## config.mk

```make
export PLATFORM = ihp-sg13g2
export DESIGN_NAME = upbus_ctrl
export DESIGN_NICKNAME = d
export VERILOG_FILES = /design/src/rtl/upbus_pkg.sv /design/src/rtl/upbus_tmr.sv /design/src/rtl/upbus_ctrl.sv
export SDC_FILE = /design/constraint.sdc
export NUM_CORES = 1
export LEC_CHECK = 0
export BUFFER_PORTS_ARGS = -buffer_cell sg13g2_buf_2
export CORE_UTILIZATION = 47
export DETAILED_ROUTE_END_ITERATION = 8
export PLACE_DENSITY = 0.86
export SYNTH_ARGS = -nofsm -noshare
export SYNTH_HDL_FRONTEND = slang
export SYNTH_SLANG_ARGS = --single-unit
```

## constraint.sdc

```tcl
create_clock -name clk -period 3.1 [get_ports clk]
set_input_delay 0.465 -clock clk [delete_from_list [all_inputs] [get_ports clk]]
set_output_delay 0.465 -clock clk [all_outputs]
set_load 0.005 [all_outputs]
```

## src/rtl/upbus_pkg.sv

```systemverilog
// Shared types and helpers for the microprocessor register bus sequencer.
// Optional slave timeout is enabled by defining UPBUS_TOUT_EN.
package upbus_pkg;

  typedef enum logic [1:0] {
    ST_IDLE = 2'd0,
    ST_REQ  = 2'd1,
    ST_WAIT = 2'd2,
    ST_DONE = 2'd3
  } upbus_state_e;

  localparam logic [7:0] UPBUS_ACT_ADDR = 8'hFF;
  localparam int         UPBUS_DW       = 32;

  // Bits needed to index n items; never less than one.
  function automatic int upbus_clog2(input int n);
    int w;
    w = 1;
    while (int'(32'd1 << w) < n) begin
      w = w + 1;
    end
    return w;
  endfunction

endpackage

```

## src/rtl/upbus_tmr.sv

```systemverilog
// Slave-response watchdog: clear/enable counter that saturates at TOUT.
// Only instantiated when UPBUS_TOUT_EN is defined.
module upbus_tmr
  import upbus_pkg::*;
#(
  parameter int TOUT = 15
) (
  input  logic clk,
  input  logic rst_n,
  input  logic clr,
  input  logic en,
  output logic expired
);

  localparam int TW = upbus_clog2(TOUT + 1);

  logic [TW-1:0] cnt_r;

  assign expired = (cnt_r == TW'(TOUT));

  // Wait-cycle counter; holds at TOUT so expiry stays stable.
  always_ff @(posedge clk) begin
    if (!rst_n) begin
      cnt_r <= {TW{1'b0}};
    end else if (clr) begin
      cnt_r <= {TW{1'b0}};
    end else if (en && !expired) begin
      cnt_r <= cnt_r + {{(TW-1){1'b0}}, 1'b1};
    end else begin
      cnt_r <= cnt_r;
    end
  end

endmodule

```

## src/rtl/upbus_ctrl.sv

```systemverilog
// Host-side sequencer: turns one host access into a single-cycle upen pulse and collects upack.
// Define UPBUS_TOUT_EN to add the dead-slave timeout and error reporting for unmapped addresses.
module upbus_ctrl
  import upbus_pkg::*;
#(
  parameter int NSLV = 8,
  parameter int AW   = 8,
  parameter int DW   = UPBUS_DW,
`ifdef UPBUS_TOUT_EN
  parameter int TOUT = 15,
`endif
  parameter logic [AW-1:0] ACT_ADDR = AW'(UPBUS_ACT_ADDR)
) (
  input  logic                 clk,
  input  logic                 rst_n,
  input  logic                 hcs,
  input  logic                 hwnr,
  input  logic [AW-1:0]        haddr,
  input  logic [DW-1:0]        hwdata,
  output logic                 hack,
  output logic [DW-1:0]        hrdata,
  output logic                 herr,
  output logic                 upact,
  output logic [NSLV-1:0]      upen,
  output logic                 upws,
  output logic                 uprs,
  output logic [DW-1:0]        updi,
  input  logic [NSLV*DW-1:0]   updo_bus,
  input  logic [NSLV-1:0]      upack_bus
);

  localparam int IW = upbus_clog2(NSLV);

  upbus_state_e    state_r, state_s;
  logic [IW-1:0]   sel_r, sel_s;
  logic            wr_r, wr_s;
  logic [NSLV-1:0] upen_r, upen_s;
  logic            upws_r, upws_s;
  logic            uprs_r, uprs_s;
  logic [DW-1:0]   updi_r, updi_s;
  logic            hack_r, hack_s;
  logic [DW-1:0]   hrdata_r, hrdata_s;
  logic            herr_r, herr_s;
  logic            upact_r, upact_s;

`ifdef UPBUS_TOUT_EN
  logic tmr_clr_s;
  logic tmr_en_s;
  logic tmr_exp_s;

  upbus_tmr #(
    .TOUT (TOUT)
  ) u_tmr (
    .clk     (clk),
    .rst_n   (rst_n),
    .clr     (tmr_clr_s),
    .en      (tmr_en_s),
    .expired (tmr_exp_s)
  );
`endif

  assign hack   = hack_r;
  assign hrdata = hrdata_r;
  assign herr   = herr_r;
  assign upact  = upact_r;
  assign upen   = upen_r;
  assign upws   = upws_r;
  assign uprs   = uprs_r;
  assign updi   = updi_r;

  // Next-state and next-output decode; strobes and hack default low so every pulse is one cycle.
  always_comb begin
    state_s  = state_r;
    sel_s    = sel_r;
    wr_s     = wr_r;
    upen_s   = {NSLV{1'b0}};
    upws_s   = 1'b0;
    uprs_s   = 1'b0;
    updi_s   = {DW{1'b0}};
    hack_s   = 1'b0;
    hrdata_s = {DW{1'b0}};
    herr_s   = 1'b0;
    upact_s  = upact_r;
`ifdef UPBUS_TOUT_EN
    tmr_clr_s = 1'b0;
    tmr_en_s  = 1'b0;
`endif

    case (state_r)
      ST_IDLE: begin
        if (hcs) begin
          if (haddr < AW'(NSLV)) begin
            state_s = ST_REQ;
            sel_s   = haddr[IW-1:0];
            wr_s    = hwnr;
            upen_s  = {{(NSLV-1){1'b0}}, 1'b1} << haddr[IW-1:0];
            upws_s  = hwnr;
            uprs_s  = ~hwnr;
            updi_s  = hwdata;
          end else if (haddr == ACT_ADDR) begin
            state_s = ST_DONE;
            hack_s  = 1'b1;
            if (hwnr) begin
              upact_s = hwdata[0];
            end else begin
              hrdata_s = {{(DW-1){1'b0}}, upact_r};
            end
          end else begin
            state_s = ST_DONE;
            hack_s  = 1'b1;
`ifdef UPBUS_TOUT_EN
            herr_s  = 1'b1;
`else
            herr_s  = 1'b0;
`endif
          end
        end else begin
          state_s = ST_IDLE;
        end
      end

      ST_REQ: begin
        state_s = ST_WAIT;
`ifdef UPBUS_TOUT_EN
        tmr_clr_s = 1'b1;
`endif
      end

      ST_WAIT: begin
`ifdef UPBUS_TOUT_EN
        tmr_en_s = 1'b1;
`endif
        // Only the addressed slave may complete the access.
        if (upack_bus[sel_r]) begin
          state_s = ST_DONE;
          hack_s  = 1'b1;
          if (wr_r) begin
            hrdata_s = {DW{1'b0}};
          end else begin
            hrdata_s = updo_bus[int'(sel_r) * DW +: DW];
          end
        end
`ifdef UPBUS_TOUT_EN
        else if (tmr_exp_s) begin
          state_s = ST_DONE;
          hack_s  = 1'b1;
          herr_s  = 1'b1;
        end
`endif
        else begin
          state_s = ST_WAIT;
        end
      end

      ST_DONE: begin
        state_s = ST_IDLE;
      end

      default: begin
        state_s = ST_IDLE;
      end
    endcase
  end

  // State and registered outputs; reset aborts any access and restores active mode.
  always_ff @(posedge clk) begin
    if (!rst_n) begin
      state_r  <= ST_IDLE;
      sel_r    <= {IW{1'b0}};
      wr_r     <= 1'b0;
      upen_r   <= {NSLV{1'b0}};
      upws_r   <= 1'b0;
      uprs_r   <= 1'b0;
      updi_r   <= {DW{1'b0}};
      hack_r   <= 1'b0;
      hrdata_r <= {DW{1'b0}};
      herr_r   <= 1'b0;
      upact_r  <= 1'b1;
    end else begin
      state_r  <= state_s;
      sel_r    <= sel_s;
      wr_r     <= wr_s;
      upen_r   <= upen_s;
      upws_r   <= upws_s;
      uprs_r   <= uprs_s;
      updi_r   <= updi_s;
      hack_r   <= hack_s;
      hrdata_r <= hrdata_s;
      herr_r   <= herr_s;
      upact_r  <= upact_s;
    end
  end

endmodule

```

Word level (Yosys, flattened, before mapping)
Index checks and enable logic that the tools add are counted.
Widths: inputs -> output; s select.
{"block": "op_classes", "eq_ne": 4, "mux": 17, "n_bitwise": 2, "order_cmp": 2, "n_shift": 2, "reduce_logical": 4}
{"cell": "$shiftx 256x9->32", "n": 1}
{"cell": "$mux 32", "n": 2}
{"cell": "$pmux 32 s2", "n": 1}
{"cell": "$mux 1", "n": 9}
{"cell": "$eq 8x8->1 const B", "n": 1}
{"cell": "$lt 8x4->1 const B", "n": 1}
{"cell": "$pmux 2 s4", "n": 1}
{"cell": "$shl 1x3->8 const A", "n": 1}
{"cell": "$reduce_and 5->1", "n": 1}
{"cell": "$eq 2x2->1 const B", "n": 2}
{"cell": "$lt 3x4->1 const B", "n": 1}
{"cell": "$mux 2", "n": 2}
{"cell": "$reduce_and 4->1", "n": 1}
{"cell": "$bmux 1 s3", "n": 1}
{"cell": "$reduce_and 3->1", "n": 1}
{"cell": "$eq 2x1->1 const B", "n": 1}
{"cell": "$logic_not 2->1", "n": 1}
{"cell": "$not 1->1", "n": 2}
{"cell": "$pmux 1 s2", "n": 1}
{"block": "word_totals", "inputBits": 308, "regBits": 82, "elab_cells": 41, "output_inout_bits": 77}

Depth between registers and ports, before layout
Gate-level depths: netlist of the first run.
{"block": "logic_depth", "word_depth": 5, "ltp_mapped": 8, "depth_no_buf": 5}

Worst setup path after synthesis of the first run
OpenSTA, ideal clock, no wires.
{"block": "synth_path", "kind": "input port to flip-flop", "from": "in haddr[6]", "to": "reg updi_r[10], in the netlist updi[10]", "path_buffers": 3, "cell_stages": 7, "setup_ns": 0.116, "setup_slack_ns": 1.788, "arrival_ns": 1.196, "required_ns": 2.984, "cell_sequence": "or2_1 -> or4_1 -> buf_2 -> nor3_2 -> buf_4 -> buf_2 -> and2_1"}
{"block": "synth_via", "elab_chain_cells": 2}
{"element": "start, declared", "line_no": "upbus_ctrl.sv:18", "source": "input logic [AW-1:0] haddr,"}
{"element": "$lt 8x4->1", "line_no": "upbus_ctrl.sv:92", "source": "if (haddr < AW'(NSLV)) begin"}
{"element": "$reduce_and 4->1 (no line)"}
{"element": "end signal, assigned", "line_no": "upbus_ctrl.sv:174", "source": "updi_r <= {DW{1'b0}};"}
{"element": "end signal, assigned", "line_no": "upbus_ctrl.sv:186", "source": "updi_r <= updi_s;"}
{"element": "end, declared", "line_no": "upbus_ctrl.sv:40", "source": "logic [DW-1:0] updi_r, updi_s;"}
Every way passes these cells.
A chain may end at the register's enable or synchronous reset.

Final worst setup path of the first run
{"block": "layout_path", "from": "reg sel_r[2]", "to": "reg hrdata_r[10], in the netlist hrdata[10]"}
{"block": "layout_via", "elab_chain_cells": 4, "elab_cells_between_ends": 6, "cone_classes": "shift: 1; mux: 5"}
{"element": "start, declared", "line_no": "upbus_ctrl.sv:35", "source": "logic [IW-1:0] sel_r, sel_s;"}
{"element": "start signal, assigned", "line_no": "upbus_ctrl.sv:169", "source": "sel_r <= {IW{1'b0}};"}
{"element": "start signal, assigned", "line_no": "upbus_ctrl.sv:181", "source": "sel_r <= sel_s;"}
{"element": "$shiftx 256x9->32 or $bmux 1 s3 (tied branches)", "line_no": "upbus_ctrl.sv:140, upbus_ctrl.sv:134"}
{"element": "$mux 32 or $mux 1 (tied branches)", "line_no": "upbus_ctrl.sv:137, upbus_ctrl.sv:134"}
{"element": "$mux 32 (*)", "line_no": "upbus_ctrl.sv:134", "source": "if (upack_bus[sel_r]) begin"}
{"element": "$pmux 32 s2 (*)", "line_no": "upbus_ctrl.sv:89", "source": "case (state_r)"}
{"element": "end signal, assigned", "line_no": "upbus_ctrl.sv:176", "source": "hrdata_r <= {DW{1'b0}};"}
{"element": "end signal, assigned", "line_no": "upbus_ctrl.sv:188", "source": "hrdata_r <= hrdata_s;"}
{"element": "end, declared", "line_no": "upbus_ctrl.sv:42", "source": "logic [DW-1:0] hrdata_r, hrdata_s;"}
Mark *: on every way between the ends. The rest lies on a longest branch, timed or not. The select of a mux whose other input is x is not followed.

==> Implementation_results.wiki, run 1 <==
{| class="wikitable"
! Metric !! Value
|-
| Critical path's slowest cell || buf_1
|-
| Insertion delay of the later-clocked pin in the worst-skew pair || 0.33 ns
|-
| DRC violations left || 0
|-
| Slew Limit Headroom || 84.8%
|-
| Number of synthesis warnings || 1
|-
| Status || finished, violations left
|-
| Post-synthesis sequential area ratio || 45.5%
|-
| Buffers inserted during post-CTS setup optimization || 0
|-
| Hold Fails Final Rpt || 0
|-
| Most common cell after layout, fill and taps aside || buf_2
|-
| Worst hold start || hwdata[2]
|-
| Max-fanout violation count || 1
|-
| Clock tree from TritonCTS || done
|-
| Initial antenna violation count || 0
|-
| Lkg Pwr || 0.415 uW
|-
| Endpoint of the worst hold-timing path || updi[2]$_SDFF_PN0_
|-
| Global-route total usage across every layer || 13.0%
|-
| Destination of the worst register-to-register timing path || hrdata[10]$_SDFF_PN0_
|-
| Worst min-delay path category || primary input to register
|-
| Final nets || 1166
|-
| Startpoint of the worst register-to-register path || sel_r[2]$_SDFFE_PN0P_
|-
| Violations in the final reports || max-fanout violations
|-
| Maximum clock skew at final layout || 0.00677 ns
|-
| Die area || 29600 um^2
|-
| Starting density of the core || 48.9%
|-
| Commonest non-fill, non-tap cells in the layout || buf_2, dfrbpq_1, tiehi
|-
| Number of rows created at floorplan || 35
|-
| Proportion of layout cells with a drive suffix above 1 || 49.9%
|-
| Largest net degree at the start of global routing || 17
|-
| Total half-perimeter wirelength after legalization and detailed placement || 25900 um
|-
| Setup Total Neg Slack || 0 ns
|-
| Combinational Power Share || 10.3%
|-
| Inserted Clock Buffers || 17
|-
| Post-synth cell types || 32
|-
| Critical path type || register to register
|-
| Clock Power Share || 29.1%
|-
| Worst setup path startpoint || sel_r[2]$_SDFFE_PN0P_
|-
| DRT Wirelength || 29800 um
|-
| Worst path arrival time || 2.15 ns
|-
| Register-to-register setup slack || 1.15 ns
|-
| Sinks on Clock Net || 82
|-
| Standard cell core area || 18000 um^2
|-
| Via count || 4750
|-
| DRC violation total after the first TritonRoute iteration || 317
|-
| Period Utilization, post-route || 62.8%
|-
| Maximum fanout encountered on the critical timing path || 8
|-
| Layout filler cell count || 765
|-
| Switching power || 394 uW
|-
| Synthesis-to-layout area growth || 48.5%
|-
| H-Tree Depth || 4
|-
| Data required time at the worst endpoint || 3.31 ns
|-
| Average via count per standard cell || 5.46
|-
| List of cells traversed by the critical path || buf_1, buf_1, buf_1, mux4_1, nand2_1, a21oi_2
|-
| Number of max-capacitance violations reported || 0
|-
| Worst setup SP type || register
|-
| Max Slew Vio Count || 0
|-
| Post-cts hold buffer count || 0
|-
| I/O pin count || 385
|-
| Average wire per cell in the routed design || 34.3 um
|-
| Setup repair after global routing missed its margin || false
|-
| Register share of total power || 60.6%
|-
| Antenna Nets Post-Route || 0
|-
| Tap cells || 0
|-
| Least-Margin Pin Slew || 0.382 ns
|-
| Hold depth || 2
|-
| Switching portion of total power || 16.4%
|-
| CTS-repair resized insts || 0
|-
| GR Overflow Total || 0
|-
| RePlAce Congestion || 0.747
|-
| Longest Clk Path Bufs || 2
|-
| Mean area per synthesized cell || 23.7 um^2
|-
| Clock edge transition at the registers on the reported setup and hold paths || 0.04 ns
|-
| Fmax || 0.514 GHz
|-
| Kind of end point of the critical path || register
|-
| Final setup violation count || 0
|-
| Minimum clock period after layout || 1.95 ns
|-
| Share of the core filled with cells || 72.7%
|-
| Y dimension of the die || 172 um
|-
| Synthesized instance count || 372
|-
| Via count of the first global-routing pass || 5035
|-
| Largest stage delay, worst path || 0.39 ns
|-
| Post-synthesis instance area || 8820 um^2
|-
| Wire length of the first global-routing pass || 41100 um
|-
| First-pass DRT Iterations || 4
|-
| Total of flip-flops plus latches after synthesis || 82
|-
| Internal cell power || 2000 uW
|-
| Power density normalized to cell area || 183 nW/um^2
|-
| Maximum VDD drop || 2.58 mV
|-
| Number of antenna cells inserted || 0
|-
| Clock tree root buffer cell || buf_4
|-
| Most frequent CP cell || buf_1
|-
| Count of input and output buffers || 383
|-
| Worst R2R Path Depth || 6
|-
| Die outline width || 172 um
|}
==> synth_stat cells <==
cell type / instances / area share, %
tiehi: 1 / 0.082
and2_1: 33 / 3.4
or2_1: 1 / 0.10
a21oi_1: 6 / 0.62
nor3_2: 1 / 0.19
mux2_1: 6 / 1.2
nor2b_1: 1 / 0.10
dfrbpq_1: 82 / 46
buf_2: 9 / 0.93
nor3_1: 8 / 0.82
buf_4: 5 / 0.82
nor4_2: 1 / 0.25
nor2_1: 6 / 0.49
buf_16: 3 / 1.5
buf_1: 12 / 0.99
dlygate4sd2_1: 1 / 0.16
or3_1: 2 / 0.29
nand2b_1: 6 / 0.62
tielo: 1 / 0.082
o21ai_1: 2 / 0.21
a22oi_1: 3 / 0.37
mux4_1: 64 / 28
nand2_1: 67 / 5.5
nor4_1: 2 / 0.25
buf_8: 6 / 1.6
nand4_1: 2 / 0.25
inv_1: 6 / 0.37
inv_2: 1 / 0.082
nand2_2: 1 / 0.12
nand3_1: 1 / 0.10
a21oi_2: 30 / 4.9
or4_1: 2 / 0.33
==> final cells by class <==
type,count,area [um^2],area share (%)
inverter,7,39.9,0.305
timing repair buffer,422,3760,28.7
tie,83,602,4.60
multi-input combinational,245,4220,32.2
clock inverter,14,76.2,0.582
sequential,82,4020,30.7
clock buffer,17,392,2.99
==> flip-flops by register name, indices dropped and copies added, names as in the netlist <==
name and cells:
hrdata 32, updi 32, upen 8, sel_r 3, state_r 2, hack 1, upact 1, uprs 1
upws 1, wr_r 1
==> worst max-delay path: cells and delay by family (launching register included) <==
| family | cells | cell delay [ns] |
|---|---|---|
| AOI/OAI and AO/OA | 1 | 0.06 |
| muxes | 1 | 0.32 |
| buffers and inverters | 3 | 1.08 |
| DFF | 1 | 0.30 |
| and+or+nand+nor | 1 | 0.06 |
==> routing by layer <==
layer | share of wire, % | track usage [%] | wire [um] | vias to the layer above
Metal1 | - | - | - | 2398
Metal2 | 50 | 31.4 | 15000 | 2195
Metal3 | 45 | 21.2 | 13600 | 153
Metal4 | 3.8 | 0.660 | 1140 | 4
Metal5 | 0.29 | 0 | 86 | -
==> logic make-up (layout without fill, tap and decap cells) <==
family,count (synthesis),count (layout),share of synthesized area [%]
AOI/OAI and AO/OA,41,41,6.13
and+or+nand+nor,134,134,12.8
DFF,82,82,45.5
buffers and inverters,43,460,6.50
muxes,70,70,28.9
other,2,83,0.165
==> metrics by stage <==
stage	hold slack, ns	setup slack, ns	cell area [um^2]	cells	power [uW]
4_1_cts	0.263	1.18	13100	870	2410
3_3_place_gp	0.302	1.26	12600	839	1700
6_report	0.277	1.15	13100	870	2390
3_5_place_dp	0.298	1.18	12600	839	1710
2_1_floorplan	0.277	1.79	9410	453	1560
5_1_grt	0.248	1.06	13100	870	2470
==> power by group through the flow <==
| stage | clock network, uW | logic [uW] | registers [uW] |
|---|---|---|---|
| 4_1_cts | 714 | 241 | 1450 |
| 3_5_place_dp | 0 | 240 | 1470 |
| 5_1_grt | 757 | 263 | 1450 |
| 3_3_place_gp | 0 | 233 | 1470 |
| 6_report | 697 | 246 | 1450 |
| 2_1_floorplan | 0 | 90.6 | 1470 |
==> worst max path at each step <==
| stage | end | slack [ns] |
|---|---|---|
| floorplan | updi[10]$_SDFF_PN0_ | 1.79 |
| global placement | hrdata[7]$_SDFF_PN0_ | 1.26 |
| detailed placement | hrdata[10]$_SDFF_PN0_ | 1.18 |
| CTS | hrdata[10]$_SDFF_PN0_ | 1.18 |
| global route | hrdata[12]$_SDFF_PN0_ | 1.06 |
| finish | hrdata[10]$_SDFF_PN0_ | 1.15 |
Note: power is estimated with default switching activity, not from simulation.
==> inputs of run 2 (changes only) <==
CORE_UTILIZATION = 44   (was 47)
PLACE_DENSITY = 0.81   (was 0.86)
clock period = 2.05 ns   (was 3.1 ns; I/O delays follow)
==> Implementation_results.wiki, run 2 (same netlist as run 1, synthesis figures left out) <==
{| class="wikitable"
! Metric !! Value
|-
| Average wire per cell in the routed design || 32.7 um
|-
| Power density normalized to cell area || 319 nW/um^2
|-
| Standard cell core area || 19700 um^2
|-
| Inserted Clock Buffers || 17
|-
| Largest delay share family, worst path || buffers and inverters
|-
| Global-route total usage across every layer || 12.0%
|-
| Setup repair after global routing missed its margin || false
|-
| I/O pin count || 385
|-
| Max-fanout violation count || 1
|-
| CTS-repair resized insts || 0
|-
| Die area || 31200 um^2
|-
| Hold Fails Final Rpt || 0
|-
| Violations in the final reports || max-fanout violations
|-
| Setup Total Neg Slack || 0 ns
|-
| Most frequent CP cell || buf_1
|-
| Largest net degree at the start of global routing || 17
|-
| Post-route non-filler standard cell count || 874
|-
| First-pass DRT Iterations || 4
|-
| Maximum fanout encountered on the critical timing path || 8
|-
| Critical path type || register to register
|-
| Final setup violation count || 0
|-
| Most common cell after layout, fill and taps aside || buf_2
|-
| Critical path's slowest cell || dfrbpq_1
|-
| GR Overflow Total || 0
|-
| Period Utilization, post-route || 82.9%
|-
| Clock edge transition at the registers on the reported setup and hold paths || 0.03 ns
|-
| Minimum clock period after layout || 1.70 ns
|-
| DRC violations left || 0
|-
| Longest Clk Path Bufs || 2
|-
| Sinks on Clock Net || 82
|-
| Clock tree root buffer cell || buf_8
|-
| DRT Wirelength || 28600 um
|-
| Worst min-delay path category || primary input to register
|-
| Die outline width || 177 um
|-
| Hold depth || 2
|-
| Proportion of layout cells with a drive suffix above 1 || 49.8%
|-
| Synthesis-to-layout area growth || 52.9%
|-
| DRC violation total after the first TritonRoute iteration || 221
|-
| Number of max-capacitance violations reported || 0
|-
| Status || finished, violations left
|-
| Number of antenna cells inserted || 0
|-
| Initial antenna violation count || 0
|-
| Maximum clock skew at final layout || 0.0136 ns
|-
| Clock tree from TritonCTS || done
|-
| Buffers inserted during post-CTS setup optimization || 0
|-
| Y dimension of the die || 177 um
|-
| Via count || 4558
|-
| Data required time at the worst endpoint || 2.22 ns
|-
| Via count of the first global-routing pass || 5132
|-
| Final nets || 1170
|-
| Commonest non-fill, non-tap cells in the layout || buf_2, dfrbpq_1, tiehi
|-
| Post-cts hold buffer count || 0
|-
| Lkg Pwr || 0.507 uW
|-
| Starting density of the core || 44.7%
|-
| H-Tree Depth || 4
|-
| Placed insts || 843
|-
| List of cells traversed by the critical path || buf_1, buf_1, buf_1, buf_1, mux4_1, nand2_1, a21oi_2
|-
| Fmax || 0.588 GHz
|-
| Average via count per standard cell || 5.22
|-
| Antenna Nets Post-Route || 0
|-
| Tap cells || 0
|-
| RePlAce Congestion || 0.686
|-
| Maximum VDD drop || 3.52 mV
|-
| Slew Limit Headroom || 84.9%
|-
| Number of rows created at floorplan || 37
|-
| Max Slew Vio Count || 0
|-
| Wire length of the first global-routing pass || 40600 um
|-
| Kind of end point of the critical path || register
|-
| Total half-perimeter wirelength after legalization and detailed placement || 24800 um
|-
| Worst R2R Path Depth || 7
|-
| Insertion delay of the later-clocked pin in the worst-skew pair || 0.30 ns
|-
| Worst path arrival time || 1.87 ns
|-
| Crit. path cell count || 7
|-
| Count of input and output buffers || 383
|-
| Worst setup SP type || register
|-
| Least-Margin Pin Slew || 0.378 ns
|-
| CP Buf/Inv Count || 4
|-
| Share of the core filled with cells || 68.4%
|-
| Largest stage delay, worst path || 0.28 ns
|}
[run 2: layout make-up]
| class | instances | area [um^2] |
|---|---|---|
| Clock inverter | 14 | 76.2 |
| Fill cell | 874 | 6250 |
| Tie cell | 83 | 602 |
| Multi-Input combinational cell | 245 | 4220 |
| Timing Repair Buffer | 426 | 3790 |
| Sequential cell | 82 | 4020 |
| Inverter | 7 | 39.9 |
| Clock buffer | 17 | 749 |
[run 2: worst register-to-register path, delay by kind of cell, from the launching register on]
family / cells / stage delay (ns)
buf+inv: 4 / 0.98
flops: 1 / 0.28
mux: 1 / 0.20
simple gates: 1 / 0.06
compound gates: 1 / 0.06
[run 2: power breakdown]
| group | internal [uW] | switching (uW) | total (uW) |
|---|---|---|---|
| Clock | 1190 | 544 | 1730 |
| Combinational | 228 | 141 | 370 |
| Sequential | 2190 | 6.23 | 2200 |
| Total | 3610 | 692 | 4300 |
[run 2: path summary, 6_finish.rpt]
kind	startpoint	to	slack, ns
setup / recovery	sel_r[0]$_SDFFE_PN0P_	hrdata[7]$_SDFF_PN0_	0.35
hold / removal	hwdata[11]	updi[11]$_SDFF_PN0_	0.16
setup reg to reg	sel_r[0]$_SDFFE_PN0P_	hrdata[7]$_SDFF_PN0_	0.35
hold reg to reg	wr_r$_SDFFE_PN0P_	wr_r$_SDFFE_PN0P_	0.30
[run 2: layer usage]
metal	vias to the layer above	wire length, um	track usage (%)	part of all wire [%]
Metal1	2403	-	-	-
Metal2	2047	14200	28.2	50
Metal3	108	13600	20.3	48
Metal4	0	696	0.407	2.4
Metal5	-	0	0	0
[run 2: stage by stage]
| stage | cell area, um^2 | worst slack (ns) | total power (uW) | hold slack (ns) |
|---|---|---|---|---|
| 2_1_floorplan | 9410 | 0.895 | 2350 | 0.277 |
| 3_3_place_gp | 12700 | 0.444 | 2570 | 0.293 |
| 3_5_place_dp | 12700 | 0.366 | 2580 | 0.290 |
| 4_1_cts | 13500 | 0.356 | 4320 | 0.142 |
| 5_1_grt | 13500 | 0.244 | 4430 | 0.123 |
| 6_report | 13500 | 0.350 | 4300 | 0.156 |
==> inputs of run 3 (changes only) <==
clock period = 1.7 ns   (was 2.05 ns; I/O delays follow)
==> Implementation_results.wiki, run 3 (same netlist as run 1, synthesis figures left out) <==
{| class="wikitable"
! Metric !! Value
|-
| Status || finished, violations left
|-
| Violations in the final reports || max-fanout violations
|-
| Placed insts || 840
|-
| Least-Margin Pin Slew || 0.381 ns
|-
| Commonest non-fill, non-tap cells in the layout || buf_2, dfrbpq_1, tiehi
|-
| Synthesis-to-layout area growth || 52.7%
|-
| Kind of end point of the critical path || register
|-
| Count of input and output buffers || 383
|-
| Power density normalized to cell area || 383 nW/um^2
|-
| Worst path arrival time || 1.68 ns
|-
| Average via count per standard cell || 5.34
|-
| GR Overflow Total || 0
|-
| Routing usage on Metal4 || 0.291%
|-
| Maximum clock skew at final layout || 0.00863 ns
|-
| Worst setup SP type || register
|-
| DRC violation total after the first TritonRoute iteration || 296
|-
| Most frequent CP cell || buf_1
|-
| I/O pin count || 385
|-
| Maximum fanout encountered on the critical timing path || 8
|-
| Longest Clk Path Bufs || 2
|-
| Number of antenna cells inserted || 0
|-
| Proportion of layout cells with a drive suffix above 1 || 50.1%
|-
| Via count || 4652
|-
| Die outline width || 177 um
|-
| Minimum clock period after layout || 1.51 ns
|-
| Lkg Pwr || 0.505 uW
|-
| Fmax || 0.661 GHz
|-
| Worst setup path startpoint || sel_r[0]$_SDFFE_PN0P_
|-
| Final nets || 1167
|-
| Data required time at the worst endpoint || 1.87 ns
|-
| DRT Wirelength || 28700 um
|-
| Post-route non-filler standard cell count || 871
|-
| List of cells traversed by the critical path || buf_1, buf_1, mux4_1, nand2_1, a21oi_2
|-
| Starting density of the core || 44.7%
|-
| Worst min-delay path category || primary input to register
|-
| Register-to-register setup slack || 0.19 ns
|-
| Metal2 Use GR || 28.6%
|-
| Die area || 31200 um^2
|-
| Buffers inserted during post-CTS setup optimization || 0
|-
| Via count of the first global-routing pass || 5085
|-
| Clock edge transition at the registers on the reported setup and hold paths || 0.03 ns
|-
| Clock tree from TritonCTS || done
|-
| Maximum VDD drop || 3.54 mV
|-
| CTS-repair resized insts || 0
|-
| Global-route total usage across every layer || 12.0%
|-
| Inserted Clock Buffers || 17
|-
| First-pass DRT Iterations || 4
|-
| Max-fanout violation count || 1
|-
| Wire length of the first global-routing pass || 40800 um
|-
| RePlAce Congestion || 0.730
|-
| Initial antenna violation count || 0
|-
| Final setup violation count || 0
|-
| Antenna Nets Post-Route || 0
|-
| Sinks on Clock Net || 82
|-
| Number of max-capacitance violations reported || 0
|-
| Y dimension of the die || 177 um
|-
| Most common cell after layout, fill and taps aside || buf_2
|-
| Largest stage delay, worst path || 0.38 ns
|-
| Critical path's slowest cell || buf_1
|-
| DRC violations left || 0
|-
| Most used routing layer in global routing || Metal2
|-
| Setup Total Neg Slack || 0 ns
|-
| Worst hold start || hwdata[18]
|-
| Slew Limit Headroom || 84.8%
|-
| Metal3 usage in global routing || 20.1%
|-
| Max Slew Vio Count || 0
|-
| Total half-perimeter wirelength after legalization and detailed placement || 25200 um
|-
| Period Utilization, post-route || 88.9%
|-
| Hold Fails Final Rpt || 0
|-
| Tap cells || 0
|-
| Setup repair after global routing missed its margin || false
|-
| Insertion delay of the later-clocked pin in the worst-skew pair || 0.29 ns
|-
| Startpoint of the worst register-to-register path || sel_r[0]$_SDFFE_PN0P_
|-
| Post-cts hold buffer count || 0
|-
| Clock tree root buffer cell || buf_8
|-
| Largest net degree at the start of global routing || 17
|-
| Critical path type || register to register
|-
| H-Tree Depth || 4
|-
| Number of rows created at floorplan || 37
|-
| Standard cell core area || 19700 um^2
|-
| Average wire per cell in the routed design || 32.9 um
|-
| Layout filler cell count || 887
|}
run 3: cell types whose count changed in the layout (fill, tap and decap cells not counted):
cell | before | now
buf_2 | 384 | 385
buf_1 | 42 | 38
run 3: cell type report:
type	count	area, um^2	share of cell area, %
multi-input combinational	245	4220	31.3
sequential	82	4020	29.8
timing repair buffer	423	3770	28.0
clock buffer	17	749	5.56
tie	83	602	4.47
clock inverter	14	76.2	0.566
inverter	7	39.9	0.296
run 3: worst max-delay path: cells and delay by family, from the launching register on:
| family | cells | cell delay, ns |
|---|---|---|
| multiplexers | 1 | 0.32 |
| AO/OA/AOI/OAI | 1 | 0.05 |
| flip-flops | 1 | 0.29 |
| buffers and inverters | 2 | 0.67 |
| AND/OR/NAND/NOR | 1 | 0.06 |
run 3: worst paths after layout:
| check | to | cells after the start |
|---|---|---|
| worst max register to register | hrdata[5]$_SDFF_PN0_ | 5 |
| worst max-delay path | hrdata[5]$_SDFF_PN0_ | 5 |
| worst min-delay path | updi[18]$_SDFF_PN0_ | 2 |
| worst min register to register | wr_r$_SDFFE_PN0P_ | 2 |
run 3: stage by stage:
stage	hold WS [ns]	total power, uW	util [%]	instance area [um^2]	setup slack (ns)
CTS	0.0874	5190	68.3	13500	0.178
global placement	0.301	3100	64.1	12600	0.230
detailed placement	0.311	3110	64.1	12600	0.171
global route	0.0751	5320	68.3	13500	0.0985
finish	0.106	5160	68.3	13500	0.188
floorplan	0.277	2840	-	9410	0.567
run 3: where the power goes:
group / internal, uW / switching, uW
Clock: 1430 / 633
Combinational: 275 / 170
Sequential: 2640 / 7.56
run 3: per-layer routing:
layer	share of wire [%]	vias to the layer above	wire, um
Metal5	0.017	-	5
Metal4	3.1	3	881
Metal3	47	128	13500
Metal2	50	2126	14300
Metal1	-	2395	-
